[config.mk]
export PLATFORM = asap7
export DESIGN_NAME = act_unit_scheduler
export DESIGN_NICKNAME = d
export VERILOG_FILES = /design/src/rtl/act_sched_pkg.sv /design/src/rtl/act_rr_arbiter.sv /design/src/rtl/act_unit_scheduler.sv
export SDC_FILE = /design/constraint.sdc
export NUM_CORES = 1
export LEC_CHECK = 0
export ABC_AREA = 1
export ABC_CLOCK_PERIOD_IN_PS = 658
export CORE_MARGIN = 2
export CORE_UTILIZATION = 50
export CORNER = TC
export CTS_BUF_LIST = BUFx8_ASAP7_75t_R
export DETAILED_ROUTE_END_ITERATION = 8
export DONT_BUFFER_PORTS = 1
export PLACE_DENSITY = 0.68
export SYNTH_ARGS = -nofsm -noshare
export SYNTH_HDL_FRONTEND = slang
export SYNTH_SLANG_ARGS = --single-unit
[constraint.sdc]
# times in ps, capacitances in fF
create_clock -name clk -period 658 [get_ports clk]
set_clock_uncertainty 5 [all_clocks]
set_input_delay 65.8 -clock clk [delete_from_list [all_inputs] [get_ports clk]]
set_output_delay 65.8 -clock clk [all_outputs]
set_load 3 [all_outputs]
[src/rtl/act_sched_pkg.sv]
// Shared types and constants for the activation-unit scheduler.
// Tags are carried at a fixed 4-bit width so one entry type serves every N up to 16.
package act_sched_pkg;
  localparam int Z_W_DEF   = 8;
  localparam int PERF_W    = 16;
  localparam int TAG_MAX_W = 4;

  function automatic int tag_w(input int n);
    return (n <= 2) ? 1 : $clog2(n);
  endfunction

  typedef struct packed {
    logic                 valid;
    logic [TAG_MAX_W-1:0] tag;
  } tag_entry_t;
endpackage

[src/rtl/act_rr_arbiter.sv]
// Round-robin arbiter: one-hot grant to the first request at or after the pointer,
// wrapping; the pointer advances past the winner only when a grant is issued.
module act_rr_arbiter
  import act_sched_pkg::*;
#(
  parameter int N = 4
) (
  input  logic                 clk,
  input  logic                 rst,
  input  logic                 en,
  input  logic [N-1:0]         req,
  output logic [N-1:0]         grant,
  output logic [TAG_MAX_W-1:0] grant_idx,
  output logic                 hs
);
  localparam int TAG_W = tag_w(N);

  logic [TAG_W-1:0] ptr;
  logic             found;

  // Two passes: indices at/after the pointer first, then the wrapped remainder.
  always_comb begin
    grant     = '0;
    grant_idx = '0;
    found     = 1'b0;
    for (int i = 0; i < N; i++) begin
      if (en && !found && req[i] && (i >= int'(ptr))) begin
        found     = 1'b1;
        grant[i]  = 1'b1;
        grant_idx = TAG_MAX_W'(i);
      end
    end
    for (int i = 0; i < N; i++) begin
      if (en && !found && req[i]) begin
        found     = 1'b1;
        grant[i]  = 1'b1;
        grant_idx = TAG_MAX_W'(i);
      end
    end
  end

  // A grant only ever goes to an asserted request, so any grant is a handshake.
  assign hs = found;

  always_ff @(posedge clk or negedge rst) begin
    if (!rst) begin
      ptr <= '0;
    end else if (hs) begin
      ptr <= (grant_idx == TAG_MAX_W'(N - 1)) ? '0 : TAG_W'(grant_idx + TAG_MAX_W'(1));
    end
  end
endmodule

[src/rtl/act_unit_scheduler.sv]
// Time-shares one activation unit among N requesters: issue register, latency-matched
// tag pipe and response register. ACT_SCHED_PERF_EN adds a saturating grant counter.
module act_unit_scheduler
  import act_sched_pkg::*;
#(
  parameter int N       = 4,
  parameter int ACT_LAT = 0,
  parameter int Z_W     = Z_W_DEF
) (
  input  logic             clk,
  input  logic             rst,
  input  logic             en,
  input  logic [N-1:0]     req_valid,
  output logic [N-1:0]     req_ready,
  input  logic [N*Z_W-1:0] req_z,
  output logic [Z_W-1:0]   act_z_value,
  input  logic [Z_W-1:0]   act_a,
  output logic [N-1:0]     rsp_valid,
  output logic [Z_W-1:0]   rsp_a,
  output logic             busy
`ifdef ACT_SCHED_PERF_EN
  ,
  input  logic             perf_clr,
  output logic [PERF_W-1:0] perf_grants
`endif
);
  logic [TAG_MAX_W-1:0] grant_idx;
  logic                 hs;
  logic [Z_W-1:0]       z_sel;
  logic [N-1:0]         aln_onehot;
  logic                 pipe_busy;
  tag_entry_t           iss_e;
  tag_entry_t           aln_e;

  act_rr_arbiter #(.N(N)) u_arb (
    .clk       (clk),
    .rst       (rst),
    .en        (en),
    .req       (req_valid),
    .grant     (req_ready),
    .grant_idx (grant_idx),
    .hs        (hs)
  );

  always_comb begin
    z_sel = '0;
    for (int i = 0; i < N; i++) begin
      if (req_ready[i]) z_sel = req_z[i*Z_W +: Z_W];
    end
  end

  // act_z_value keeps its last value when nothing is issued.
  always_ff @(posedge clk or negedge rst) begin
    if (!rst) begin
      iss_e       <= '0;
      act_z_value <= '0;
    end else begin
      iss_e <= {hs, grant_idx};
      if (hs) act_z_value <= z_sel;
    end
  end

  // The entry presented alongside act_a is the issue entry delayed by ACT_LAT cycles.
  generate
    if (ACT_LAT == 0) begin : g_no_pipe
      assign aln_e     = iss_e;
      assign pipe_busy = 1'b0;
    end else begin : g_pipe
      tag_entry_t pipe [ACT_LAT];

      always_ff @(posedge clk or negedge rst) begin
        if (!rst) begin
          for (int k = 0; k < ACT_LAT; k++) pipe[k] <= '0;
        end else begin
          pipe[0] <= iss_e;
          for (int k = 1; k < ACT_LAT; k++) pipe[k] <= pipe[k-1];
        end
      end

      always_comb begin
        pipe_busy = 1'b0;
        for (int k = 0; k < ACT_LAT; k++) pipe_busy = pipe_busy | pipe[k].valid;
      end

      assign aln_e = pipe[ACT_LAT-1];
    end
  endgenerate

  always_comb begin
    aln_onehot = '0;
    for (int i = 0; i < N; i++) begin
      if (aln_e.tag == TAG_MAX_W'(i)) aln_onehot[i] = 1'b1;
    end
  end

  always_ff @(posedge clk or negedge rst) begin
    if (!rst) begin
      rsp_valid <= '0;
      rsp_a     <= '0;
    end else begin
      rsp_valid <= aln_e.valid ? aln_onehot : '0;
      if (aln_e.valid) rsp_a <= act_a;
    end
  end

  assign busy = iss_e.valid | pipe_busy;

`ifdef ACT_SCHED_PERF_EN
  always_ff @(posedge clk or negedge rst) begin
    if (!rst) begin
      perf_grants <= '0;
    end else if (perf_clr) begin
      perf_grants <= '0;
    end else if (hs && (perf_grants != '1)) begin
      perf_grants <= perf_grants + PERF_W'(1);
    end
  end
`endif
endmodule

==> metrics.csv, run 1 <==
stage,metric,value,unit
outcome,outcome,completed,
job,max-cap viol count,0,
min_path,path type of the worst min-delay path,in -> reg,
die,Initial Util,52.7,%
timing,Final Setup Violations,0,
yosys,"Avg Cell Area, Syn",0.131,sq um
timing,Worst Tran Pin Value,192,ps
yosys,top cell type's share of synthesized area,38.6,%
yosys,"Warnings, synthesis",1,
critical_path,Critical R2R Capture,u_arb.ptr[1],
global_route,first-pass GRT wire length,800,um
die,CORE AREA,46.7,sq um
die,die height,11.0,um
die,Chip Width,11.0,um
clock_tree,clock slew seen by the registers of the worst setup and hold paths,17,ps
timing,"Min Clock Period, post-route",451,ps
timing,worst relative slew slack,40.0,%
power_and_ir_drop,PD cells,4990,nW/um^2
global_route,vias in the first global route,1592,
critical_path,CP Class,reg -> out,
route,drt initial violations,38,
critical_path,CP Launch Type,flip-flop,
yosys,post-synth design cell area,24.6,sq um
timing,RSZ-0062 raised after global routing,false,
finish,Synth-to-Final Area Change,8.61,%
clock_tree,total CTS buffers,3,
critical_path,WP data required,587,ps
clock_tree,Root Driver,BUFx8,
placed_design,Final HPWL DP,443,um
finish,antenna cells,0,
clock_tree,H-tree depth,1,
die,Core Rows,25,
critical_path,internal reg-to-reg setup slack,315,ps
route,vias per std cell,5.90,
yosys,synth unique cells,24,
route,M2 WL,166,um
timing,Final TNS setup,0,ps
die,Die ar.,121,sq um
yosys,Synth Instances,188,
placed_design,port bufs,0,
timing,final worst slack,207,ps
route,DR WL/cell,1.94,um
timing,Tcrit/Tclk final,68.5,%
global_route,GR Util All Layers,5.08,%
global_route,largest net degree at the start of global routing,26,
yosys,largest cells by area after synthesis,"DFFASRHQNx1 (39%), NAND3x1 (12%), INVx1 (8.2%)",
clock_tree,Post-CTS Resized,0,
finish,Finished Cell Area,26.7,sq um
clock_tree,CTS tree,done,
timing,final slew viol count,0,
placed_design,RePlAce Congestion,0.552,
clock_tree,Max Buffers Root-to-Sink,2,
yosys,"area leader, netlist",DFFASRHQNx1,
clock_tree,Sinks on Clock Net,25,
route,M3 wire length,232,um
critical_path,worst-path fanout max,11,
critical_path,CP Capture Type,output port,
critical_path,WP data arrival,380,ps
critical_path,Reg2Reg Depth,7,
power_and_ir_drop,Peak VDD IR,1.14,mV
global_route,Congestion Overflow GR,0,
critical_path,Reg2Reg Launch Point,u_arb.ptr[1],
route,via count,1529,
finish,most frequent cells in the layout,"INVx1 (47), DFFASRHQNx1 (25), TIEHIx1 (25)",
placed_design,Area after DPL,26.0,sq um
finish,fin util,57.2,%
finish,"most common cell after layout, fill and taps aside",INVx1,
route,DRC Markers,0,
route,M4 wire length,50,um
timing,FMAX,2.22,GHz
placed_design,DP Worst Slack,258,ps
route,DR pass1 iterations,2,
yosys,register area share after synthesis,38.6,%
clock_tree,insertion delay to the later sink of the worst-skew pair,45,ps
timing,final hold vios,0,
yosys,"flops & latches, synth",25,
route,antenna-violating nets left,0,
power_and_ir_drop,Static Leak,0.0152,uW
die,Boundary Pins,72,
route,final wirelength,502,um
min_path,Hold Path End,rsp_a[4],
min_path,Hold Crit Start,act_a[4],
min_path,Worst Hold Depth,1,
finish,share of cells above drive strength 1,7.18,%
finish,NumNets Final,257,
-- state kept, by name (all words and copies together) (netlist names) --
| signal | cells |
|---|---|
| rsp_a | 8 |
| rsp_valid | 4 |
| aln_e | 3 |
| u_arb.ptr | 2 |
| act_z_value | 8 |
-- cells by family (layout without fill, tap and decap cells) --
group	Yosys count	count (layout)	synth area share (%)
other	1	25	0.178
AO/OA/AOI/OAI	29	29	12.8
flip-flops	25	25	38.6
AND/OR/NAND/NOR	77	77	35.5
buffers and inverters	56	53	12.9
-- metrics by stage --
step / instances / hold slack, ps / power [uW]
6_report: 259 / 17.5 / 133
5_1_grt: 259 / 16.4 / 139
4_1_cts: 259 / 17.6 / 135
3_5_place_dp: 254 / 40.5 / 105
3_3_place_gp: 254 / 40.4 / 105
2_1_floorplan: 212 / 39.6 / 104
-- cell type report --
class | count | area, sq um
tie cells | 25 | 1.09
repair buffers | 1 | 0.0729
multi-input cells | 106 | 11.9
clock inverters | 1 | 0.0437
flip-flops and latches | 25 | 9.48
clock buffers | 3 | 0.525
well taps | 50 | 1.46
fillers | 261 | 20.0
inverters | 48 | 2.14
-- report_power, final --
group          total (uW)  switching, uW  leakage, uW  internal (uW)
Clock                28.6           12.8     0.000742           15.9
Sequential           54.8           5.92      0.00431           48.9
Combinational        49.7           35.4       0.0101           14.3
-- critical path: stages (launching register included) --
cell and delay (ps):
DFFASRHQNx1 76, INVx1 28, NOR2x1 22, NOR3x1 24, NAND3x1 49, OAI21x1 64
NAND2x2 42, INVx1 29
-- worst max path at each step --
stage                  from            to  slack (ps)  depth (start not counted)
6_report       u_arb.ptr[1]  req_ready[2]         207                          7
3_5_place_dp   u_arb.ptr[1]  req_ready[2]         258                          7
5_1_grt        u_arb.ptr[1]  req_ready[2]         189                          7
2_1_floorplan  u_arb.ptr[1]  req_ready[2]         324                          9
3_3_place_gp   u_arb.ptr[1]  req_ready[2]         267                          7
4_1_cts        u_arb.ptr[1]  req_ready[2]         207                          7
-- per-layer routing --
metal | up-vias | global-route usage (%) | part of all wire (%)
M3 | 108 | 9.95 | 46
M1 | 596 | - | -
M2 | 774 | 9.29 | 33
M4 | 51 | 3.02 | 10
M7 | - | 0 | 0
M6 | 0 | 0 | 0
M5 | 0 | 2.66 | 10
-- cell usage after synthesis --
library cell and instances:
AND2x2 2, AND3x1 5, AO21x1 8, AOI21x1 10, BUFx12f 1, BUFx2 2
BUFx3 1, BUFx4 1, BUFx6f 3, DFFASRHQNx1 25, INVx1 46, INVx2 1
INVx3 1, NAND2x1 12, NAND2x2 5, NAND3x1 19, NOR2x1 21, NOR2x2 1
NOR3x1 2, OA21x2 1, OAI21x1 10, OR3x1 2, OR4x1 8, TIEHIx1 1
-- what timing repair did --
action / in CTS / in global routing
setup buffers: 0 / 0
hold buffers: 1 / 0
hold endpoints to repair: 25 / 0
No activity file was read; power rests on OpenSTA's default activity.
==> run 2: changes to the inputs <==
--- a/config.mk
+++ b/config.mk
@@ -6,7 +6,7 @@
 export NUM_CORES = 1
 export LEC_CHECK = 0
 export ABC_AREA = 1
-export ABC_CLOCK_PERIOD_IN_PS = 658
+export ABC_CLOCK_PERIOD_IN_PS = 470
 export CORE_MARGIN = 2
 export CORE_UTILIZATION = 50
 export CORNER = TC
==> constraint.sdc (replaced) <==
# times in ps, capacitances in fF
create_clock -name clk -period 470 [get_ports clk]
set_clock_uncertainty 5 [all_clocks]
set_input_delay 47 -clock clk [delete_from_list [all_inputs] [get_ports clk]]
set_output_delay 47 -clock clk [all_outputs]
set_load 3 [all_outputs]
==> metrics.csv, run 2 (synthesis results as in run 1) <==
stage,metric,value,unit,change
outcome,outcome,completed,,
finish,Fill cells,258,,-1.1%
route,vias per std cell,6.00,,+1.7%
timing,Final Setup Violations,0,,unchanged
finish,most frequent cells in the layout,"INVx1 (47), DFFASRHQNx1 (25), TIEHIx1 (25)",,
clock_tree,Max Buffers Root-to-Sink,2,,unchanged
route,final wirelength,519,um,+3.4%
timing,RSZ-0062 raised after global routing,false,,
clock_tree,insertion delay to the later sink of the worst-skew pair,45,ps,about the same
min_path,path type of the worst min-delay path,in -> reg,,
die,Boundary Pins,72,,unchanged
die,Core Rows,25,,unchanged
route,via count,1609,,+5.2%
timing,FMAX,2.45,GHz,
clock_tree,Root Driver,BUFx8,,
finish,antenna cells,0,,unchanged
power_and_ir_drop,PD cells,6920,nW/um^2,+39%
global_route,GR Util All Layers,5.14,%,+0.062 points
critical_path,worst-path fanout max,11,,unchanged
critical_path,most frequent cell on the critical path,NOR2x1,,
timing,Worst Tran Pin Value,190,ps,-1.90 ps
route,drt initial violations,45,,+18%
placed_design,RePlAce Congestion,0.564,,+2.2%
finish,area of the multi-input gates,11.9,sq um,unchanged
die,Initial Util,52.7,%,unchanged
finish,Reg area,9.48,sq um,unchanged
finish,Finished Cell Area,27.4,sq um,+2.5%
route,DR pass1 iterations,4,,+2
critical_path,CP Class,reg -> out,,
finish,share of cells above drive strength 1,11.0,%,+3.8 points
critical_path,CP bufs+invs,2,,unchanged
clock_tree,clock slew seen by the registers of the worst setup and hold paths,16,ps,about the same
global_route,vias in the first global route,1587,,-0.31%
critical_path,CP Capture Type,output port,,
global_route,first-pass GRT wire length,803,um,+0.38%
finish,Synth-to-Final Area Change,11.3,%,
placed_design,port bufs,0,,unchanged
route,antenna-violating nets left,0,,unchanged
critical_path,CP cell instances,NOR2x1 -> NOR2x1 -> NOR3x1 -> NAND3x1 -> OAI21x1 -> BUFx3 -> NAND2x2 -> INVx1,,
clock_tree,postcts setup bufs,0,,unchanged
timing,Final TNS setup,0,ps,unchanged
power_and_ir_drop,Peak VDD IR,1.86,mV,+63%
timing,"Min Clock Period, post-route",408,ps,
critical_path,WP data arrival,356,ps,-24 ps
route,DRC Markers,0,,unchanged
clock_tree,CTS tree,done,,
power_and_ir_drop,Static Leak,0.0158,uW,+4.4%
power_and_ir_drop,Total Power,189,uW,+42%
die,CORE AREA,46.7,sq um,unchanged
clock_tree,Post-CTS Resized,0,,unchanged
timing,final hold vios,0,,unchanged
route,DR WL/cell,1.94,um,about the same
finish,NumNets Final,266,,+3.5%
critical_path,crit-path leading delay family,simple AND/OR/NAND/NOR gates,,
timing,worst relative slew slack,40.6,%,+0.59 points
global_route,Congestion Overflow GR,0,,unchanged
placed_design,Area after DPL,26.1,sq um,+0.34%
clock_tree,H-tree depth,1,,unchanged
clock_tree,Hold Buf Count CTS,9,,+8
die,Chip Width,11.0,um,unchanged
timing,Tcrit/Tclk final,86.8,%,
placed_design,Final HPWL DP,440,um,-0.65%
finish,biggest regs,"act_z_value x8, rsp_a x8, rsp_valid x4",,
critical_path,CP max stage cell,DFFASRHQNx1,,
job,max-cap viol count,0,,unchanged
finish,"most common cell after layout, fill and taps aside",INVx1,,
critical_path,CP max stage delay,76,ps,about the same
clock_tree,Sinks on Clock Net,25,,unchanged
global_route,largest net degree at the start of global routing,26,,unchanged
critical_path,CP Launch Type,flip-flop,,
timing,final slew viol count,0,,unchanged
clock_tree,total CTS buffers,3,,unchanged
critical_path,WP data required,418,ps,-169 ps
die,die height,11.0,um,unchanged
die,Die ar.,121,sq um,unchanged
run 2: changes by cell type in the layout (fill, tap and decap cells not counted):
cell	previous run	this run
BUFx3	0	1
BUFx2	1	9
run 2: final timing paths:
check | cells past startpoint | from | to | slack (ps)
setup / recovery | 8 | u_arb.ptr[1] | req_ready[2] | 62
hold / removal | 2 | req_valid[2] | aln_e[4] | 2
setup reg to reg | 8 | u_arb.ptr[1] | u_arb.ptr[1] | 152
hold reg to reg | 1 | aln_e[0] | rsp_valid[0] | 63
max in group asynchronous | 1 | rst | u_arb.ptr[0] | 424
min in group asynchronous | 1 | rst | rsp_valid[1] | 11
run 2: report_power, final:
| part | total [uW] | leakage (uW) | switching (uW) | internal [uW] |
|---|---|---|---|---|
| Clock | 40.4 | 0.000742 | 18.2 | 22.2 |
| Combinational | 71.9 | 0.0108 | 50.3 | 21.6 |
| Sequential | 76.9 | 0.00431 | 8.39 | 68.5 |
run 2: final cells by class:
| type | count | share of cell area [%] |
|---|---|---|
| tie cells | 25 | 4.00 |
| well taps | 50 | 5.33 |
| clock buffers | 3 | 1.92 |
| inverters | 48 | 7.84 |
| repair buffers | 10 | 2.72 |
| flip-flops and latches | 25 | 34.6 |
| multi-input cells | 106 | 43.4 |
| clock inverters | 1 | 0.160 |
run 2: worst reg2reg max path, stage delays in order (launching register included):
cell and delay [ps]:
DFFASRHQNx1 77, NAND2x1 37, NOR2x2 23, NOR3x1 20
NAND3x1 36, OAI21x1 21, BUFx3 39, NAND2x2 23
NAND2x2 20
run 2: layer usage:
metal | share of wire [%] | wire length [um] | global-route usage [%]
M7 | 0 | 0 | 0
M6 | 0 | 0 | 0
M5 | 13 | 70 | 3.95
M4 | 10 | 53 | 3.02
M3 | 43 | 223 | 8.84
M2 | 33 | 172 | 9.77
run 2: through the flow:
| step | utilization, % | cells | setup slack [ps] | hold WS [ps] |
|---|---|---|---|---|
| 3_3_place_gp | 56.0 | 255 | 122 | 21.6 |
| 3_5_place_dp | 56.0 | 255 | 112 | 21.6 |
| 4_1_cts | 58.6 | 268 | 60.7 | 2.12 |
| 5_1_grt | 58.6 | 268 | 46.5 | 1.79 |
| 2_1_floorplan | - | 212 | 155 | 20.8 |
| 6_report | 58.6 | 268 | 61.9 | 1.94 |
==> run 3: changes to the inputs <==
--- a/config.mk
+++ b/config.mk
@@ -5,7 +5,6 @@
 export SDC_FILE = /design/constraint.sdc
 export NUM_CORES = 1
 export LEC_CHECK = 0
-export ABC_AREA = 1
 export ABC_CLOCK_PERIOD_IN_PS = 470
 export CORE_MARGIN = 2
 export CORE_UTILIZATION = 50
==> metrics.csv, run 3 <==
stage,metric,value,unit,change
die,Core Rows,25,,unchanged
route,antenna-violating nets left,0,,unchanged
finish,Synth-to-Final Area Change,9.07,%,
finish,antenna cells,0,,unchanged
critical_path,Reg2Reg Depth,4,,-4
yosys,top cell type's share of synthesized area,39.0,%,+0.46 points
outcome,outcome,completed,,
timing,"Min Clock Period, post-route",323,ps,-85.0 ps
yosys,"Top FF cell, synth",DFFASRHQNx1,,
yosys,Adder-Cell Fraction of Synth Area,0,%,unchanged
clock_tree,total CTS buffers,3,,unchanged
die,CORE AREA,46.7,sq um,unchanged
power_and_ir_drop,PD cells,6070,nW/um^2,-12%
yosys,largest cells by area after synthesis,"DFFASRHQNx1 (39%), AND3x1 (7.9%), OA31x2 (7.2%)",,
global_route,Congestion Overflow GR,0,,unchanged
timing,worst relative slew slack,63.8,%,+23 points
yosys,top-count cell post-synth,INVx1,,
critical_path,CP Class,reg -> out,,
die,die height,11.0,um,-0.38%
finish,NumNets Final,247,,-7.1%
power_and_ir_drop,Total Power,161,uW,-15%
global_route,largest net degree at the start of global routing,26,,unchanged
route,final wirelength,550,um,+6.0%
yosys,largest family of logic cells by synthesized area,compound AO/OA/AOI/OAI gates,,
critical_path,WP data arrival,271,ps,-85 ps
critical_path,Reg2Reg Launch Point,u_arb.ptr[0],,
route,DR pass1 iterations,4,,unchanged
timing,final slew viol count,0,,unchanged
global_route,vias in the first global route,1644,,+3.6%
yosys,"Warnings, synthesis",1,,unchanged
die,Boundary Pins,72,,unchanged
power_and_ir_drop,Peak VDD IR,1.77,mV,-4.6%
clock_tree,H-tree depth,1,,unchanged
clock_tree,insertion delay to the later sink of the worst-skew pair,46,ps,about the same
placed_design,Final HPWL DP,458,um,+4.0%
clock_tree,Sinks on Clock Net,25,,unchanged
yosys,complex-gate fraction of the synthesized area,27.1,%,+14 points
yosys,simple-gate share of the synthesized area,22.0,%,-14 points
finish,Reg area,9.48,sq um,unchanged
yosys,"area leader, netlist",DFFASRHQNx1,,
yosys,XOR/XNOR Fraction of Synth Area,0,%,unchanged
route,M3 wire length,236,um,+5.8%
route,uppermost routed layer,M5,,
clock_tree,postcts setup bufs,0,,unchanged
die,Initial Util,52.0,%,-0.62 points
die,Die ar.,120,sq um,-0.76%
yosys,Synth Instances,176,,-6.4%
yosys,post-synth design cell area,24.3,sq um,-1.2%
finish,biggest regs,"act_z_value x8, rsp_a x8, rsp_valid x4",,
global_route,GR Util All Layers,5.52,%,+0.37 points
route,M2 WL,166,um,-3.5%
finish,Fill cells,270,,+4.7%
power_and_ir_drop,Static Leak,0.0164,uW,+3.3%
critical_path,internal reg-to-reg setup slack,197,ps,+45 ps
clock_tree,CTS tree,done,,
finish,"most common cell after layout, fill and taps aside",INVx1,,
placed_design,port bufs,0,,unchanged
route,M4 wire length,73,um,+38%
critical_path,Critical R2R Capture,aln_e[1],,
critical_path,worst-path fanout max,11,,unchanged
timing,WHS,9.25,ps,+7.31 ps
clock_tree,clock slew seen by the registers of the worst setup and hold paths,17,ps,about the same
clock_tree,Max Buffers Root-to-Sink,2,,unchanged
yosys,ys async rst share,100,%,unchanged
job,max-cap viol count,0,,unchanged
finish,share of cells above drive strength 1,32.7,%,+22 points
route,drt initial violations,65,,+44%
timing,Tcrit/Tclk final,68.8,%,-18 points
critical_path,CP Capture Type,output port,,
placed_design,RePlAce Congestion,0.570,,+0.94%
route,vias per std cell,6.64,,+11%
route,DR WL/cell,2.21,um,+14%
timing,Final Setup Violations,0,,unchanged
timing,FMAX,3.09,GHz,+26%
global_route,first-pass GRT wire length,847,um,+5.5%
route,via count,1654,,+2.8%
yosys,synth unique cells,26,,+8.3%
route,DRC Markers,0,,unchanged
finish,area of the multi-input gates,11.9,sq um,+0.61%
min_path,path type of the worst min-delay path,in -> async,,
critical_path,WP data required,418,ps,about the same
clock_tree,Root Driver,BUFx8,,
timing,final hold vios,0,,unchanged
timing,RSZ-0062 raised after global routing,false,,
timing,Final TNS setup,0,ps,unchanged
finish,most frequent cells in the layout,"INVx1 (29), DFFASRHQNx1 (25), TIEHIx1 (25)",,
yosys,commonest cells in the netlist,"INVx1 (29), DFFASRHQNx1 (25), AND3x1 (22)",,
timing,Worst Tran Pin Value,116,ps,-74.1 ps
yosys,"Avg Cell Area, Syn",0.138,sq um,+5.6%
yosys,"flops & latches, synth",25,,unchanged
critical_path,CP Launch Type,flip-flop,,
die,Chip Width,11.0,um,-0.38%
yosys,register area share after synthesis,39.0,%,+0.46 points
run 3: cell type report:
| type | instances | area share, % |
|---|---|---|
| well taps | 50 | 5.51 |
| clock inverters | 1 | 0.220 |
| clock buffers | 3 | 1.98 |
| tie cells | 25 | 4.13 |
| multi-input cells | 107 | 45.1 |
| repair buffers | 9 | 2.48 |
| flip-flops and latches | 25 | 35.8 |
| inverters | 29 | 4.79 |
run 3: layer usage:
metal  vias to the layer above  track usage (%)
M7                           -                0
M5                           0             4.45
M1                         619                -
M2                         858             9.73
M3                         130             9.90
M6                           0                0
M4                          47             3.30
run 3: stage by stage:
step / instance area, sq um / worst slack, ps / util (%) / std cells
2_1_floorplan: 25.3 / 222 / - / 200
3_5_place_dp: 25.2 / 198 / 54.1 / 236
3_3_place_gp: 25.2 / 204 / 54.1 / 236
6_report: 26.5 / 147 / 56.8 / 249
5_1_grt: 26.5 / 136 / 56.8 / 249
4_1_cts: 26.5 / 147 / 56.8 / 249
run 3: worst max-delay path by stage:
stage | startpoint | slack, ps | cells past startpoint | endpoint
floorplan | u_arb.ptr[0] | 222 | 5 | req_ready[2]
global placement | u_arb.ptr[0] | 204 | 3 | req_ready[1]
detailed placement | u_arb.ptr[0] | 198 | 3 | req_ready[1]
CTS | u_arb.ptr[0] | 147 | 3 | req_ready[1]
global route | u_arb.ptr[0] | 136 | 3 | req_ready[1]
finish | u_arb.ptr[0] | 147 | 3 | req_ready[1]
run 3: where the power goes:
part	switching (uW)	internal (uW)
Combinational	28.9	21.4
Sequential	7.47	61.8
Clock	18.8	22.4
run 3: cells by family (layout without fill, tap and decap cells):
family | after synthesis | in the layout
other | 1 | 25
buffers and inverters | 43 | 42
AO/OA/AOI/OAI | 47 | 47
flip-flops | 25 | 25
AND/OR/NAND/NOR | 60 | 60
run 3: what timing repair did:
action / in CTS / in global routing
endpoints found under the setup margin: 0 / 0
hold buffers: 9 / 0
gates resized for setup: 0 / 0
hold endpoints to repair: 33 / 0
run 3: critical path, stage by stage, from the launching register on:
cell	delay (ps)
DFFASRHQNx1	91
AOI211x1	33
OR3x1	58
AND2x2	41
